[src/rtl/thor2024_rt_decode_stage.sv]
// Thor2024 target-register (Rt) decode stage: N-lane decode, output register
// plus one skid entry, and a busy scoreboard of pending destinations.
package thor2024_rt_pkg;
  typedef logic [39:0] instruction_t;
endpackage

module thor2024_rt_decode_stage
  import thor2024_rt_pkg::*;
#(
  parameter int unsigned LANES     = 2,
  parameter int unsigned NREGS     = 64,
  parameter int unsigned WB_PORTS  = 2,
  parameter int unsigned STALL_WAW = 1,
  localparam int unsigned REGW     = $clog2(NREGS)
) (
  input  logic                               clk,
  input  logic                               rst_n,
  input  logic                               flush,
  input  logic                               in_valid,
  output logic                               in_ready,
  input  instruction_t [LANES-1:0]           in_instr,
  input  logic [LANES-1:0]                   in_lane_valid,
  output logic                               out_valid,
  input  logic                               out_ready,
  output instruction_t [LANES-1:0]           out_instr,
  output logic [LANES-1:0]                   out_lane_valid,
  output logic [LANES-1:0][REGW-1:0]         out_rt,
  output logic [LANES-1:0]                   out_rt_we,
  output logic [LANES-1:0]                   out_waw_intra,
  input  logic [WB_PORTS-1:0]                wb_valid,
  input  logic [WB_PORTS-1:0][REGW-1:0]      wb_rt,
  output logic [NREGS-1:0]                   busy
);

  // Major opcodes (ir[6:0]); Rt field is ir[12:7], R2 function is ir[39:33].
  localparam logic [6:0] OP_R2    = 7'd2;
  localparam logic [6:0] OP_ADDI  = 7'd4;
  localparam logic [6:0] OP_SLTI  = 7'd11;
  localparam logic [6:0] OP_SHIFT = 7'd12;
  localparam logic [6:0] OP_CSR   = 7'd13;
  localparam logic [6:0] OP_MOV   = 7'd14;
  localparam logic [6:0] OP_FLT2  = 7'd16;
  localparam logic [6:0] OP_FLT3  = 7'd17;
  localparam logic [6:0] OP_BSR   = 7'd32;
  localparam logic [6:0] OP_JSR   = 7'd33;
  localparam logic [6:0] OP_RTD   = 7'd34;
  localparam logic [6:0] OP_DBRA  = 7'd35;
  localparam logic [6:0] OP_BCC0  = 7'd40;
  localparam logic [6:0] OP_BCC7  = 7'd47;
  localparam logic [6:0] OP_LDB   = 7'd64;
  localparam logic [6:0] OP_LDO   = 7'd70;

  function automatic logic [REGW-1:0] decode_rt(input instruction_t ir);
    logic [6:0] op;
    logic [6:0] func;
    logic [5:0] rt6;
    logic [5:0] r;
    op   = ir[6:0];
    func = ir[39:33];
    rt6  = ir[12:7];
    r    = '0;
    if (op == OP_R2) begin
      // arithmetic 4..8, logic 9..14, set 16..23
      if (func inside {[7'd4:7'd14], [7'd16:7'd23]}) r = rt6;
    end else if (op inside {[OP_ADDI:OP_SLTI], OP_SHIFT, OP_CSR, OP_MOV,
                            OP_FLT2, OP_FLT3, [OP_LDB:OP_LDO]}) begin
      r = rt6;
    end else if (op == OP_BSR || op == OP_JSR) begin
      r = 6'd56 + {4'd0, ir[8:7]};
    end else if (op == OP_RTD) begin
      r = 6'd62;
    end else if (op inside {[OP_BCC0:OP_BCC7]}) begin
      r = 6'd56 + {5'd0, ir[7]};
    end else if (op == OP_DBRA) begin
      r = 6'd55;
    end
    return REGW'(r);
  endfunction

  logic                         out_full_q, out_full_d;
  instruction_t [LANES-1:0]     out_instr_q, out_instr_d;
  logic [LANES-1:0]             out_lane_valid_q, out_lane_valid_d;
  logic [LANES-1:0][REGW-1:0]   out_rt_q, out_rt_d;
  logic                         skid_full_q, skid_full_d;
  instruction_t [LANES-1:0]     skid_instr_q, skid_instr_d;
  logic [LANES-1:0]             skid_lane_valid_q, skid_lane_valid_d;
  logic [NREGS-1:0]             busy_q, busy_d;
  logic                         in_ready_q, in_ready_d;

  logic [LANES-1:0]             rt_busy_lane;
  logic                         stall, fire, accept;

  // Lane-level status derived from the registered output group and scoreboard
  always_comb begin
    out_rt_we     = '0;
    out_waw_intra = '0;
    rt_busy_lane  = '0;
    for (int unsigned i = 0; i < LANES; i++) begin
      out_rt_we[i]    = out_lane_valid_q[i] && (out_rt_q[i] != '0);
      rt_busy_lane[i] = busy_q[out_rt_q[i]];
    end
    for (int unsigned i = 0; i < LANES; i++)
      for (int unsigned j = i + 1; j < LANES; j++)
        if (out_rt_we[i] && out_rt_we[j] && out_rt_q[j] == out_rt_q[i])
          out_waw_intra[i] = 1'b1;
    stall     = (STALL_WAW != 0) && |(out_rt_we & rt_busy_lane);
    out_valid = out_full_q && !stall;
    fire      = out_valid && out_ready;
    accept    = in_valid && in_ready_q;
  end

  // Buffer movement and scoreboard update
  always_comb begin
    out_full_d        = out_full_q;
    out_instr_d       = out_instr_q;
    out_lane_valid_d  = out_lane_valid_q;
    out_rt_d          = out_rt_q;
    skid_full_d       = skid_full_q;
    skid_instr_d      = skid_instr_q;
    skid_lane_valid_d = skid_lane_valid_q;
    busy_d            = busy_q;
    if (flush) begin
      out_full_d       = 1'b0;
      out_lane_valid_d = '0;
      skid_full_d      = 1'b0;
      busy_d           = '0;
    end else begin
      // in_ready is !skid_full, so an accept never coincides with a full skid
      if (!out_full_q || fire) begin
        if (skid_full_q) begin
          out_full_d       = 1'b1;
          out_instr_d      = skid_instr_q;
          out_lane_valid_d = skid_lane_valid_q;
          for (int unsigned i = 0; i < LANES; i++) out_rt_d[i] = decode_rt(skid_instr_q[i]);
          skid_full_d      = 1'b0;
        end else if (accept) begin
          out_full_d       = 1'b1;
          out_instr_d      = in_instr;
          out_lane_valid_d = in_lane_valid;
          for (int unsigned i = 0; i < LANES; i++) out_rt_d[i] = decode_rt(in_instr[i]);
        end else begin
          out_full_d = 1'b0;
        end
      end else if (accept) begin
        skid_full_d       = 1'b1;
        skid_instr_d      = in_instr;
        skid_lane_valid_d = in_lane_valid;
      end
      // clears first so a same-cycle set wins
      for (int unsigned p = 0; p < WB_PORTS; p++)
        if (wb_valid[p]) busy_d[wb_rt[p]] = 1'b0;
      if (fire)
        for (int unsigned i = 0; i < LANES; i++)
          if (out_rt_we[i]) busy_d[out_rt_q[i]] = 1'b1;
      busy_d[0] = 1'b0;
    end
    in_ready_d = !skid_full_d;
  end

  // State registers
  always_ff @(posedge clk or negedge rst_n) begin
    if (!rst_n) begin
      out_full_q        <= 1'b0;
      out_instr_q       <= '0;
      out_lane_valid_q  <= '0;
      out_rt_q          <= '0;
      skid_full_q       <= 1'b0;
      skid_instr_q      <= '0;
      skid_lane_valid_q <= '0;
      busy_q            <= '0;
      in_ready_q        <= 1'b1;
    end else begin
      out_full_q        <= out_full_d;
      out_instr_q       <= out_instr_d;
      out_lane_valid_q  <= out_lane_valid_d;
      out_rt_q          <= out_rt_d;
      skid_full_q       <= skid_full_d;
      skid_instr_q      <= skid_instr_d;
      skid_lane_valid_q <= skid_lane_valid_d;
      busy_q            <= busy_d;
      in_ready_q        <= in_ready_d;
    end
  end

  assign in_ready       = in_ready_q;
  assign out_instr      = out_instr_q;
  assign out_lane_valid = out_lane_valid_q;
  assign out_rt         = out_rt_q;
  assign busy           = busy_q;

endmodule

[config.mk]
export PLATFORM = asap7
export DESIGN_NAME = thor2024_rt_decode_stage
export DESIGN_NICKNAME = d
export VERILOG_FILES = /design/src/rtl/thor2024_rt_decode_stage.sv
export SDC_FILE = /design/constraint.sdc
export NUM_CORES = 1
export LEC_CHECK = 0
export BUFFER_PORTS_ARGS = -buffer_cell BUFx4_ASAP7_75t_R
export CORE_ASPECT_RATIO = 2
export CORE_UTILIZATION = 25
export CORNER = WC
export CTS_BUF_LIST = BUFx8_ASAP7_75t_R BUFx16f_ASAP7_75t_R
export CTS_CLUSTER_DIAMETER = 15
export DETAILED_ROUTE_END_ITERATION = 16
export PLACE_DENSITY = 0.48
export SYNTH_ARGS = -nofsm -noshare
export SYNTH_HDL_FRONTEND = slang
export SYNTH_SLANG_ARGS = --single-unit
[constraint.sdc]
# times in ps, capacitances in fF
create_clock -name clk -period 1200 [get_ports clk]
set_clock_uncertainty 15 [all_clocks]
set_input_delay 0 -clock clk [delete_from_list [all_inputs] [get_ports clk]]
set_output_delay 0 -clock clk [all_outputs]
set_load 3 [all_outputs]
; Yosys cells after proc, flatten, opt, wreduce, memory -nomap -nowiden
; Index checks and enable logic that the tools add are counted.
[totals]
ff_bits = 243
inputBits = 101
out_inout_bits = 164
elab_cells = 240
[classes]
add_sub_neg = 8
order_cmp = 48
eq_ne = 41
n_mux = 66
bitwise_logic = 9
n_reduce_logical = 56
[op_table]
columns = operator, n
row1 = two-way mux 64 bit, 10
row2 = two-way mux 6 bit, 28
row3 = two-way mux 80 bit, 2
row4 = AND 64 bit, 2
row5 = NOT 64 bit, 2
row6 = bitwise OR 64 bit, 2
row7 = "== test 7 x 6 -> 1 bit, second input constant", 16
row8 = "== test 7 x 4 -> 1 bit, second input constant", 12
row9 = "== test 7 x 5 -> 1 bit, second input constant", 8
row10 = "greater-or-equal comparator 7 x 3 -> 1 bit, second input constant", 8
row11 = "less-or-equal comparator 7 x 4 -> 1 bit, second input constant", 8
row12 = logical AND 1 bit, 31
row13 = "== test 7 x 2 -> 1 bit, second input constant", 4
row14 = "greater-or-equal comparator 7 x 5 -> 1 bit, second input constant", 4
row15 = "greater-or-equal comparator 7 x 6 -> 1 bit, second input constant", 4
row16 = "greater-or-equal comparator 7 bit, second input constant", 4
row17 = "less-or-equal comparator 7 x 5 -> 1 bit, second input constant", 4
row18 = "less-or-equal comparator 7 x 6 -> 1 bit, second input constant", 4
row19 = "less-or-equal comparator 7 bit, second input constant", 4
row20 = "< comparator 6 x 7 -> 1 bit, second input constant", 4
row21 = nonzero test 7 bit, 4
row22 = demux 1 bit (select 6 bit), 4
row23 = "greater-or-equal comparator 6 x 1 -> 1 bit, second input constant", 4
row24 = two-way mux 12 bit, 2
row25 = other kinds (16), 53

; Longest topological paths before layout
; Gate-level depths: netlist (run 1).
[logic_depth]
word_depth = 19
ltp_mapped = 13
ltp_nobuf = 9

; Worst setup path before layout (run 1)
; OpenSTA, ideal clock, no wires.
[synth_path]
path_kind = register to register
startpoint = reg out_rt_q (netlist bit out_rt[2])
endpoint = reg skid_instr_q[10] in the netlist's numbering
setup_time_ps = 34.1
arrival_time_ps = 588.8
setup_slack_ps = 562.1
stages_incl_launch_ff = 12
path_buffers = 4
synth_period_minus_slack_ps = 637.9
cell_sequence = DFFASRHQNx1 BUFx2 BUFx2 AO32x1 OR5x1 NAND3x1 AO31x2 AO31x2 BUFx6f BUFx12f OR3x1 OA21x2
[synth_via]
elab_chain_len = 10
[synth_rtl]
columns = element, line_no
row1 = from (decl), 83  ; logic [LANES-1:0][REGW-1:0] out_rt_q, out_rt_d;
row2 = from (signal assigned), 176  ; out_rt_q <= out_rt_d;
row3 = binary-select mux 1 bit (select 6 bit) or nonzero test 6 bit (tied branches), "100, 99"
row4 = two-way mux 1 bit (not written as such) or logical AND 1 bit (tied branches), "100, 99"
row5 = AND 2 bit (*), 106  ; stall = (STALL_WAW != 0) && |(out_rt_we & rt_busy_lane);
row6 = OR reduction 2 bit (*), 106
row7 = logical NOT 1 bit (*), 107  ; out_valid = out_full_q && !stall;
row8 = logical AND 1 bit (*), 107
row9 = logical AND 1 bit (*), 108  ; fire = out_valid && out_ready;
row10 = logical OR 1 bit (*), 129  ; if (!out_full_q || fire) begin
row11 = NOT 1 bit (no source line) (*), n/a
row12 = AND reduction 3 bit (no source line) (*), n/a
row13 = to (signal assigned), 178  ; skid_instr_q <= skid_instr_d;
row14 = to (decl), 85  ; instruction_t [LANES-1:0] skid_instr_q, skid_instr_d;
; Every way passes the cells marked *; elsewhere a longest branch is shown, timed or not. The select of a mux whose other input is x is not followed.
; A chain may end at the register's enable or synchronous reset.

; Worst setup path in the final report (run 1)
[layout_path]
startpoint = reg out_rt_q (netlist bit out_rt[0])
endpoint = reg busy_q[24] (netlist: busy[24])
[layout_via]
elab_chain_len = 12
[layout_rtl]
columns = element, line_no
row1 = < comparator 6 x 7 -> 1 bit (not written as such) or greater-or-equal comparator 6 x 1 -> 1 bit (tied branches), 154  ; if (out_rt_we[i]) busy_d[out_rt_q[i]] = 1'b1;
row2 = logical AND 1 bit (not written as such), 154
row3 = two-way mux 1 bit (not written as such), 154
row4 = demux 1 bit (select 6 bit), 154
row5 = bitwise OR 64 bit (no source line), n/a
row6 = two-way mux 64 bit, 154
row7 = two-way mux 64 bit, 152  ; if (fire)
row8 = two-way mux 64 bit, 122  ; if (flush) begin
row9 = bitwise OR 64 bit (no source line), n/a
row10 = two-way mux 64 bit, 154
row11 = two-way mux 64 bit (*), 152
row12 = two-way mux 64 bit (*), 122
row13 = via busy_d[24], 87  ; logic [NREGS-1:0] busy_q, busy_d;
row14 = to (signal assigned), 180  ; busy_q <= busy_d;
row15 = to (decl), 87
; The timed path passes the listed nets; every way through them passes the cells marked *. The select of a mux whose other input is x is not followed.

==> flow_metrics.py, run 1 <==
metrics = {
    "run": {
        "drv_cap": 0,
    },
    "sta": {
        "worstMarginPinSlew_ps": 295,
        "max_clock_freq_ghz": 1.08,
        "min_period_over_period_pct": 77.1,
        "rsz0062_at_grt": "no",
        "finalSetupTns_ps": 0,
        "hold_viol": 0,
        "finalCriticalPeriod_ps": 925,
        "slew_headroom_pct": 7.74,
        "drv_slew": 0,
        "setup_viol": 0,
    },
    "final_layout": {
        "nNetsFinal": 2528,
        "area_growth_syn_to_layout_pct": 24.1,
        "num_antenna_cells": 0,
        "instances_no_fill": 2754,
        "drive_above_1_share_pct": 31.6,
    },
    "place": {
        "hpwl_um": 6710,
        "io_buffers": 262,
        "dp.cells": 2540,
        "gp_congestion": 0.658,
    },
    "global_routing": {
        "grt_pass1_wl_um": 12800,
        "first_global_vias": 19100,
        "grt_max_degree": 93,
        "grt_use_total_pct": 9.83,
        "grt_overflow_total": 0,
    },
    "power": {
        "vdd_drop_max_v": 0.00123,
        "cellLeakagePower_nw": 3100,
        "power_density_nw_per_um2": 2640,
    },
    "clock_tree": {
        "clk_pin_slew_ps": 22,
        "htree_levels": 1,
        "clk-insertion-delay-late_ps": 101,
        "cts.sinks": 242,
        "cts_tree": "built",
        "cts-root-buf": "BUFx16f",
        "cts_buffer_depth": 3,
        "cts_made_buffers": 16,
    },
    "critical_path": {
        "required_ps": 1244,
        "worstPathArrival_ps": 969,
        "path_class": "flip-flop to flip-flop",
        "startpoint": "out_rt[0]",
        "slowest_stage": "DFFASRHQNx1",
        "cpPeakStageDelay_ps": 163,
        "endpoint_kind": "flip-flop",
        "cp-start-kind": "flip-flop",
        "cp_cell_sequence": "BUFx2 > AND2x2 > AO32x1 > OR5x1 > NAND3x1 > AO31x2 > AND3x1 > BUFx5 > NAND2x1 > AOI21x1",
        "r2r-start": "out_rt[0]",
        "critPathMaxFanout": 28,
    },
    "synth": {
        "synthDistinctLibCells": 39,
        "synth_area_sq_um": 237,
        "synth_area_per_cell_sq_um": 0.129,
        "syn_inst": 1832,
        "synth_warnings": 1,
        "synth-seq-cells": 242,
        "synthArstFlopShare_pct": 100,
        "synth_seq_area_share_pct": 38.7,
        "synthFlopType": "DFFASRHQNx1",
    },
    "hold_path": {
        "hold_class": "input pin to async pin",
    },
    "detailed_routing": {
        "drt-total-wl_um": 9090,
        "via_count": 21000,
        "ant_nets": 0,
        "drc": 0,
        "drt_iter0_drc": 599,
        "viasPerCell": 7.64,
        "wl_per_cell_um": 3.30,
        "first_pass_iters": 5,
    },
    "die": {
        "core_sq_um": 938,
        "chipHeight_um": 45.5,
        "start_util_pct": 25.3,
        "ios": 265,
        "dieArea_sq_um": 1080,
        "row_count": 160,
        "die_w_um": 23.8,
    },
    "status": {
        "outcome": "completed",
    },
}
==> critical path, delay by kind of cell (launching register included) <==
kind | cells | cell delay, ps
simple gates | 5 | 353
buf+inv | 2 | 190
flops | 1 | 163
compound gates | 3 | 136
==> layout by cell type, fill, tap and decap left out, types with 28 or more instances in the layout <==
| cell | instances |
|---|---|
| INVx1 | 281 |
| BUFx4 | 261 |
| DFFASRHQNx1 | 242 |
| TIEHIx1 | 242 |
| BUFx2 | 197 |
| OA21x2 | 181 |
| NAND2x1 | 157 |
| AND3x1 | 149 |
| AOI21x1 | 145 |
| OR3x1 | 109 |
| AO32x1 | 85 |
| AO221x1 | 70 |
| AO21x1 | 52 |
| AND2x2 | 43 |
| AND4x1 | 33 |
| NOR2x1 | 32 |
| OR4x1 | 28 |
==> final timing paths <==
check	to	slack (ps)	cells past startpoint
setup reg to reg	busy[24]	275	10
hold / removal	skid_instr_q[4]	6	5
max in group asynchronous	busy[51]	910	6
min in group clk	out_rt[8]	9	4
hold reg to reg	out_instr[41]	69	1
setup / recovery	busy[24]	275	10
==> routing by layer <==
layer	part of all wire (%)	wire [um]	global-route usage, %
M7	0.32	29	0.266
M2	30	2760	18.3
M4	9.2	833	2.38
M6	0.033	3	0.00576
M5	9.5	863	5.79
M3	51	4600	21.2
==> where the power goes <==
group	leakage (nW)	switching, mW	internal [mW]
Sequential	582	0.0535	0.245
Clock	131	0.0725	0.0804
Combinational	2380	0.177	0.145
Total	3100	0.303	0.470
==> what timing repair did <==
item / CTS / global route
endpoints found under the hold margin: 268 / 0
hold buffers: 189 / 0
setup buffers: 0 / 0
==> metrics by stage <==
step	cell area [sq um]	hold WS [ps]	total power, mW	utilization (%)	setup slack, ps
floorplan	247	-57.8	0.525	-	562
global placement	274	0.467	0.614	29.2	317
detailed placement	274	1.64	0.616	29.2	309
CTS	294	0.0649	0.780	31.3	301
global route	294	4.88	0.804	31.3	271
finish	294	6.29	0.776	31.3	275
==> synth_stat cells, types with 5 or more instances <==
library cell	n	area share, %
BUFx2	95	2.9
OAI22x1	7	0.43
XNOR2x2	6	0.41
OA211x2	15	0.74
BUFx12f	5	0.55
OR2x2	5	0.18
OR5x1	8	0.39
BUFx3	28	1.0
BUFx6f	13	0.80
AND2x2	43	1.6
AO221x1	70	4.3
DFFASRHQNx1	242	39
AO32x1	85	4.2
OR4x1	28	1.2
AOI21x1	145	7.1
NOR2x1	32	1.2
AND3x1	149	5.5
AO22x1	5	0.28
INVx1	281	5.2
OA21x2	181	7.8
NAND2x1	157	5.8
OR3x1	109	4.0
AND4x1	33	1.4
AO21x1	52	1.9
OAI21x1	8	0.39
==> state kept, by name (all words and copies together) (netlist names) <==
register,cells
out_instr,80
in_ready,1
out_lane_valid,2
skid_instr_q,80
skid_lane_valid_q,2
out_rt,12
out_full_q,1
skid_full_q,1
busy,63
==> layout make-up <==
cell class	count	area, sq um
inverter	284	12.5
multi-input combinational	1162	120
clock inverter	7	0.744
timing repair buffer	477	43.4
clock buffer	18	5.63
sequential	242	91.7
tie	244	10.7
tap	320	9.33
fill	4542	644
==> cell families (layout without fill, tap and decap cells) <==
kind of cell / after synthesis / in the layout / share of synthesized area (%)
compound gates: 585 / 585 / 28.5
xor+xnor: 6 / 6 / 0.406
buf+inv: 426 / 786 / 10.6
flops: 242 / 242 / 38.7
other cells: 2 / 244 / 0.0369
simple gates: 571 / 571 / 21.7
No activity file was read; power rests on OpenSTA's default activity.
==> run 2, diff against run 1 <==
- PLACE_DENSITY: 0.48 -> 0.5
- clock period: 1200 -> 830 ps (I/O delays scaled with it)
==> run 2 against run 1 <==
- die area stayed put
- critical path type unchanged
- combinational power is 46% higher
- final area is 0.70% higher
- largest cell class unchanged
- clock-buffer cell count stayed put
- sequential cell count stayed put
- routed wire length is 0.64% lower
==> flow_metrics.py, run 2 (same netlist as run 1, synthesis figures left out) <==
metrics = {
    "die": {
        "core_sq_um": 938,
        "die_w_um": 23.8,
        "start_util_pct": 25.3,
        "dieArea_sq_um": 1080,
        "ios": 265,
        "chipHeight_um": 45.5,
        "row_count": 160,
    },
    "run": {
        "drv_cap": 0,
    },
    "sta": {
        "rsz0062_at_grt": "no",
        "slew_headroom_pct": 13.1,
        "drv_slew": 0,
        "finalSetupTns_ps": 0,
        "max_clock_freq_ghz": 1.23,
        "min_period_over_period_pct": 97.9,
        "worstMarginPinSlew_ps": 278,
        "hold_viol": 0,
        "setup_viol": 0,
        "finalCriticalPeriod_ps": 813,
    },
    "detailed_routing": {
        "drc": 0,
        "ant_nets": 0,
        "via_count": 21100,
        "first_pass_iters": 5,
        "drt_iter0_drc": 618,
        "wl_per_cell_um": 3.26,
        "drt-total-wl_um": 9030,
        "viasPerCell": 7.61,
    },
    "clock_tree": {
        "cts_setup_buffers": 0,
        "cts-root-buf": "BUFx16f",
        "cts.sinks": 242,
        "htree_levels": 1,
        "cts_tree": "built",
        "clk-insertion-delay-late_ps": 102,
        "cts_made_buffers": 17,
        "cts_buffer_depth": 3,
        "clk_pin_slew_ps": 25,
    },
    "power": {
        "power_density_nw_per_um2": 3830,
        "intPower_mw": 0.686,
        "seq_power_share_pct": 38.2,
        "cellLeakagePower_nw": 3130,
        "power_switching_share_pct": 39.2,
        "net-switching-power_mw": 0.444,
        "p_clk_share_pct": 20.0,
        "p_total_mw": 1.13,
        "vdd_drop_max_v": 0.00142,
        "comb_power_share_pct": 41.8,
    },
    "place": {
        "gp_congestion": 0.660,
        "io_buffers": 262,
        "placed_area_sq_um": 275,
        "hpwl_um": 6730,
    },
    "critical_path": {
        "cpPeakStageDelay_ps": 138,
        "cp-start-kind": "flip-flop",
        "required_ps": 884,
        "critPathMaxFanout": 46,
        "worstPathArrival_ps": 867,
        "endpoint_kind": "flip-flop",
        "cp_cell_sequence": "AND2x2 > AND2x2 > AO32x1 > OR5x1 > NAND3x1 > AO31x2 > AO31x2 > BUFx5 > OR3x1 > BUFx2 > OA21x2",
        "path_class": "flip-flop to flip-flop",
        "slowest_stage": "DFFASRHQNx1",
    },
    "global_routing": {
        "first_global_vias": 19300,
        "grt_overflow_total": 0,
        "grt_max_degree": 77,
        "grt_pass1_wl_um": 12700,
        "grt_use_total_pct": 9.75,
    },
    "final_layout": {
        "fill_cells": 4440,
        "nNetsFinal": 2544,
        "num_antenna_cells": 0,
        "drive_above_1_share_pct": 31.9,
        "mostFrequentLayoutCell": "INVx1",
        "fin_area_sq_um": 296,
        "area_growth_syn_to_layout_pct": 25.0,
        "final_core_utilization_pct": 31.6,
        "layout_common_cells": "285 x INVx1, 261 x BUFx4, 242 x DFFASRHQNx1, 242 x TIEHIx1, 205 x BUFx2",
    },
    "hold_path": {
        "hold_class": "input pin to flip-flop",
    },
    "status": {
        "outcome": "completed",
    },
}
run 2: cell types whose count changed in the layout (fill, tap and decap cells not counted), moves of 3 or more:
cell / delta
BUFx2: +8
BUFx3: +5
BUFx6f: +5
INVx1: +4
BUFx5: -3
run 2: worst paths after layout:
kind                            slack (ps)  depth (start not counted)     startpoint                to
worst max-delay path                    17                         11      out_rt[0]  skid_instr_q[65]
worst min-delay path                     6                          4   in_instr[52]        out_rt[11]
worst max register to register          17                         11      out_rt[0]  skid_instr_q[65]
worst min register to register          68                          1  out_instr[48]     out_instr[48]
max in group asynchronous              669                          5          rst_n          in_ready
min in group asynchronous               10                          5          rst_n         out_rt[5]
run 2: power by group through the flow:
stage               clock (mW)  sequential, mW  combinational [mW]
CTS                      0.231           0.433               0.473
finish                   0.227           0.433               0.474
detailed placement           0           0.436               0.460
global placement             0           0.435               0.458
global route             0.239           0.439               0.493
floorplan                    0           0.413               0.345
run 2: per-layer routing:
layer | up-vias | track usage, % | wire length (um)
M1 | 7417 | - | -
M2 | 11800 | 18.0 | 2690
M3 | 1611 | 21.8 | 4680
M4 | 307 | 2.23 | 821
M5 | 4 | 5.31 | 837
M6 | 0 | 0 | 2
M7 | - | 0 | 0
run 2: area by class of cell:
| cell class | instances | area (sq um) | area share (%) |
|---|---|---|---|
| Clock buffer | 18 | 5.63 | 1.90 |
| Clock inverter | 10 | 1.41 | 0.478 |
| Inverter | 284 | 12.5 | 4.23 |
| Multi-Input combinational cell | 1162 | 120 | 40.5 |
| Sequential cell | 242 | 91.7 | 31.0 |
| Tap cell | 320 | 9.33 | 3.15 |
| Tie cell | 244 | 10.7 | 3.61 |
| Timing Repair Buffer | 492 | 44.8 | 15.2 |
run 2: metrics by stage:
step / hold slack, ps / setup slack (ps) / instances
6_report: 6.02 / 17.4 / 2772
5_1_grt: 3.85 / 5.58 / 2772
4_1_cts: 0.0202 / 40.4 / 2772
3_5_place_dp: 5.22 / 58.0 / 2560
3_3_place_gp: 3.30 / 53.7 / 2560
2_1_floorplan: -57.8 / 192 / 2074
run 2: worst max-delay path, delay by kind of cell, from the launching register on:
| family | cells | cell delay (ps) |
|---|---|---|
| buffers and inverters | 2 | 98 |
| and+or+nand+nor | 5 | 320 |
| AOI/OAI and AO/OA | 4 | 177 |
| DFF | 1 | 138 |
run 2: timing repair:
| item | in CTS | in global routing |
|---|---|---|
| hold endpoints to repair | 249 | 0 |
| hold buffers | 184 | 0 |
| endpoints found under the setup margin | 0 | 0 |
==> run 3, diff against run 2 <==
- BUFFER_PORTS_ARGS: -buffer_cell BUFx4_ASAP7_75t_R -> unset
- DONT_BUFFER_PORTS: unset -> 1
- PLACE_DENSITY: 0.5 -> 0.47
==> run 3 against run 2 <==
- critical path type unchanged
- sequential power about the same
- non-clock buffer count shrank 96
- the flow now finishes with violations (max-slew violations)
- total power down 4.5%
==> flow_metrics.py, run 3 (same netlist as run 1, synthesis figures left out) <==
metrics = {
    "final_layout": {
        "area_growth_syn_to_layout_pct": 19.1,
        "fin_area_sq_um": 282,
        "num_antenna_cells": 0,
        "drive_above_1_share_pct": 29.4,
        "final_core_utilization_pct": 30.1,
        "instances_no_fill": 2676,
        "layout_common_cells": "364 x BUFx2, 280 x INVx1, 242 x DFFASRHQNx1, 242 x TIEHIx1, 181 x OA21x2",
        "nNetsFinal": 2447,
        "mostFrequentLayoutCell": "BUFx2",
    },
    "power": {
        "cellLeakagePower_nw": 2730,
        "power_density_nw_per_um2": 3840,
        "p_total_mw": 1.08,
        "vdd_drop_max_v": 0.00174,
    },
    "clock_tree": {
        "htree_levels": 1,
        "cts_setup_buffers": 0,
        "cts_buffer_depth": 3,
        "cts-root-buf": "BUFx16f",
        "cts_made_buffers": 16,
        "cts.sinks": 242,
        "cts_tree": "built",
        "clk-insertion-delay-late_ps": 100,
        "clk_pin_slew_ps": 24,
    },
    "die": {
        "dieArea_sq_um": 1080,
        "chipHeight_um": 45.5,
        "die_w_um": 23.8,
        "ios": 265,
        "row_count": 160,
        "start_util_pct": 25.3,
        "core_sq_um": 938,
    },
    "place": {
        "post-place-ws_ps": 28.8,
        "placed_area_sq_um": 249,
        "dp.cells": 2302,
        "io_buffers": 0,
        "gp_congestion": 0.630,
        "hpwl_um": 6520,
    },
    "critical_path": {
        "r2r_setup_slack_ps": 18,
        "critPathMaxFanout": 33,
        "crit_buf_inv": 4,
        "cpPeakStageDelay_ps": 121,
        "cp-start-kind": "flip-flop",
        "required_ps": 885,
        "endpoint_kind": "flip-flop",
        "critPathTopFamily": "buffers and inverters",
        "worstPathArrival_ps": 867,
        "timing.critical_path.mode_cell": "BUFx2",
        "cp_cell_sequence": "BUFx2 > AND2x2 > BUFx2 > AO32x1 > OR3x1 > NAND3x1 > AO31x2 > AO31x2 > BUFx3 > OR3x1 > BUFx2 > OA21x2",
        "path_class": "flip-flop to flip-flop",
        "slowest_stage": "DFFASRHQNx1",
    },
    "sta": {
        "hold_viol": 0,
        "hold_slack_ps": 6.11,
        "finalCriticalPeriod_ps": 812,
        "max_clock_freq_ghz": 1.23,
        "drv_slew": 13,
        "setup_slack_ps": 17.9,
        "min_period_over_period_pct": 97.8,
        "setup_viol": 0,
        "worstMarginPinSlew_ps": 323,
        "finalSetupTns_ps": 0,
        "rsz0062_at_grt": "no",
        "slew_headroom_pct": -1.09,
    },
    "detailed_routing": {
        "first_pass_iters": 4,
        "drt-total-wl_um": 9170,
        "via_count": 20900,
        "drt_iter0_drc": 746,
        "wl_per_cell_um": 3.43,
        "viasPerCell": 7.83,
        "drc": 0,
        "ant_nets": 0,
    },
    "status": {
        "outcome": "finished with violations",
        "violations": "max-slew violations",
    },
    "hold_path": {
        "hold_class": "input pin to flip-flop",
    },
    "run": {
        "drv_cap": 0,
    },
    "global_routing": {
        "grt_use_total_pct": 9.83,
        "grt_pass1_wl_um": 12800,
        "grt_overflow_total": 0,
        "first_global_vias": 18900,
        "grt_max_degree": 176,
    },
}
-- run 3: cell types whose count changed in the layout (fill, tap and decap cells not counted), moves of 3 or more --
cell,previous run,this run
BUFx2,205,364
BUFx4,261,0
BUFx5,7,4
BUFx6f,10,14
BUFx8,2,6
INVx1,285,280
-- run 3: tightest hold or removal path, stage by stage --
cell	delay, ps
OA21x2	36
OA21x2	35
INVx1	10
AO32x1	44
OAI21x1	18
-- run 3: worst paths after layout --
path                               start               end  cells after the start
hold reg to reg            out_instr[60]     out_instr[60]                      1
max in group asynchronous          rst_n          in_ready                      7
hold / removal              in_instr[43]         out_rt[6]                      5
setup reg to reg               out_rt[1]  skid_instr_q[45]                     12
setup / recovery               out_rt[1]  skid_instr_q[45]                     12
min in group asynchronous          rst_n         out_rt[2]                      6
-- run 3: timing repair --
| item | 4_1_cts | 5_1_grt |
|---|---|---|
| endpoints found under the hold margin | 481 | 25 |
| setup endpoints to repair | 0 | 53 |
| hold buffers | 344 | 1 |
-- run 3: power by group --
part | internal [mW] | switching [mW] | leakage, nW
Sequential | 0.354 | 0.0795 | 582
Combinational | 0.167 | 0.250 | 2010
Clock | 0.121 | 0.108 | 138
Total | 0.642 | 0.437 | 2730
-- run 3: final cells by class --
class | count | area (sq um)
tie cells | 244 | 10.7
fillers | 4373 | 656
multi-input cells | 1162 | 120
flip-flops and latches | 242 | 91.7
repair buffers | 396 | 31.3
inverters | 284 | 12.5
clock buffers | 19 | 5.80
clock inverters | 9 | 0.729
well taps | 320 | 9.33
-- run 3: per-layer routing --
layer  GRT usage (%)  wire length [um]  vias up
M3              21.9              4760     1713
M1                 -                 -     7224
M2              17.9              2680    11700
M5              4.57               687        3
M4              3.20              1030      269
M7             0.138                15        -
M6                 0                 3        2
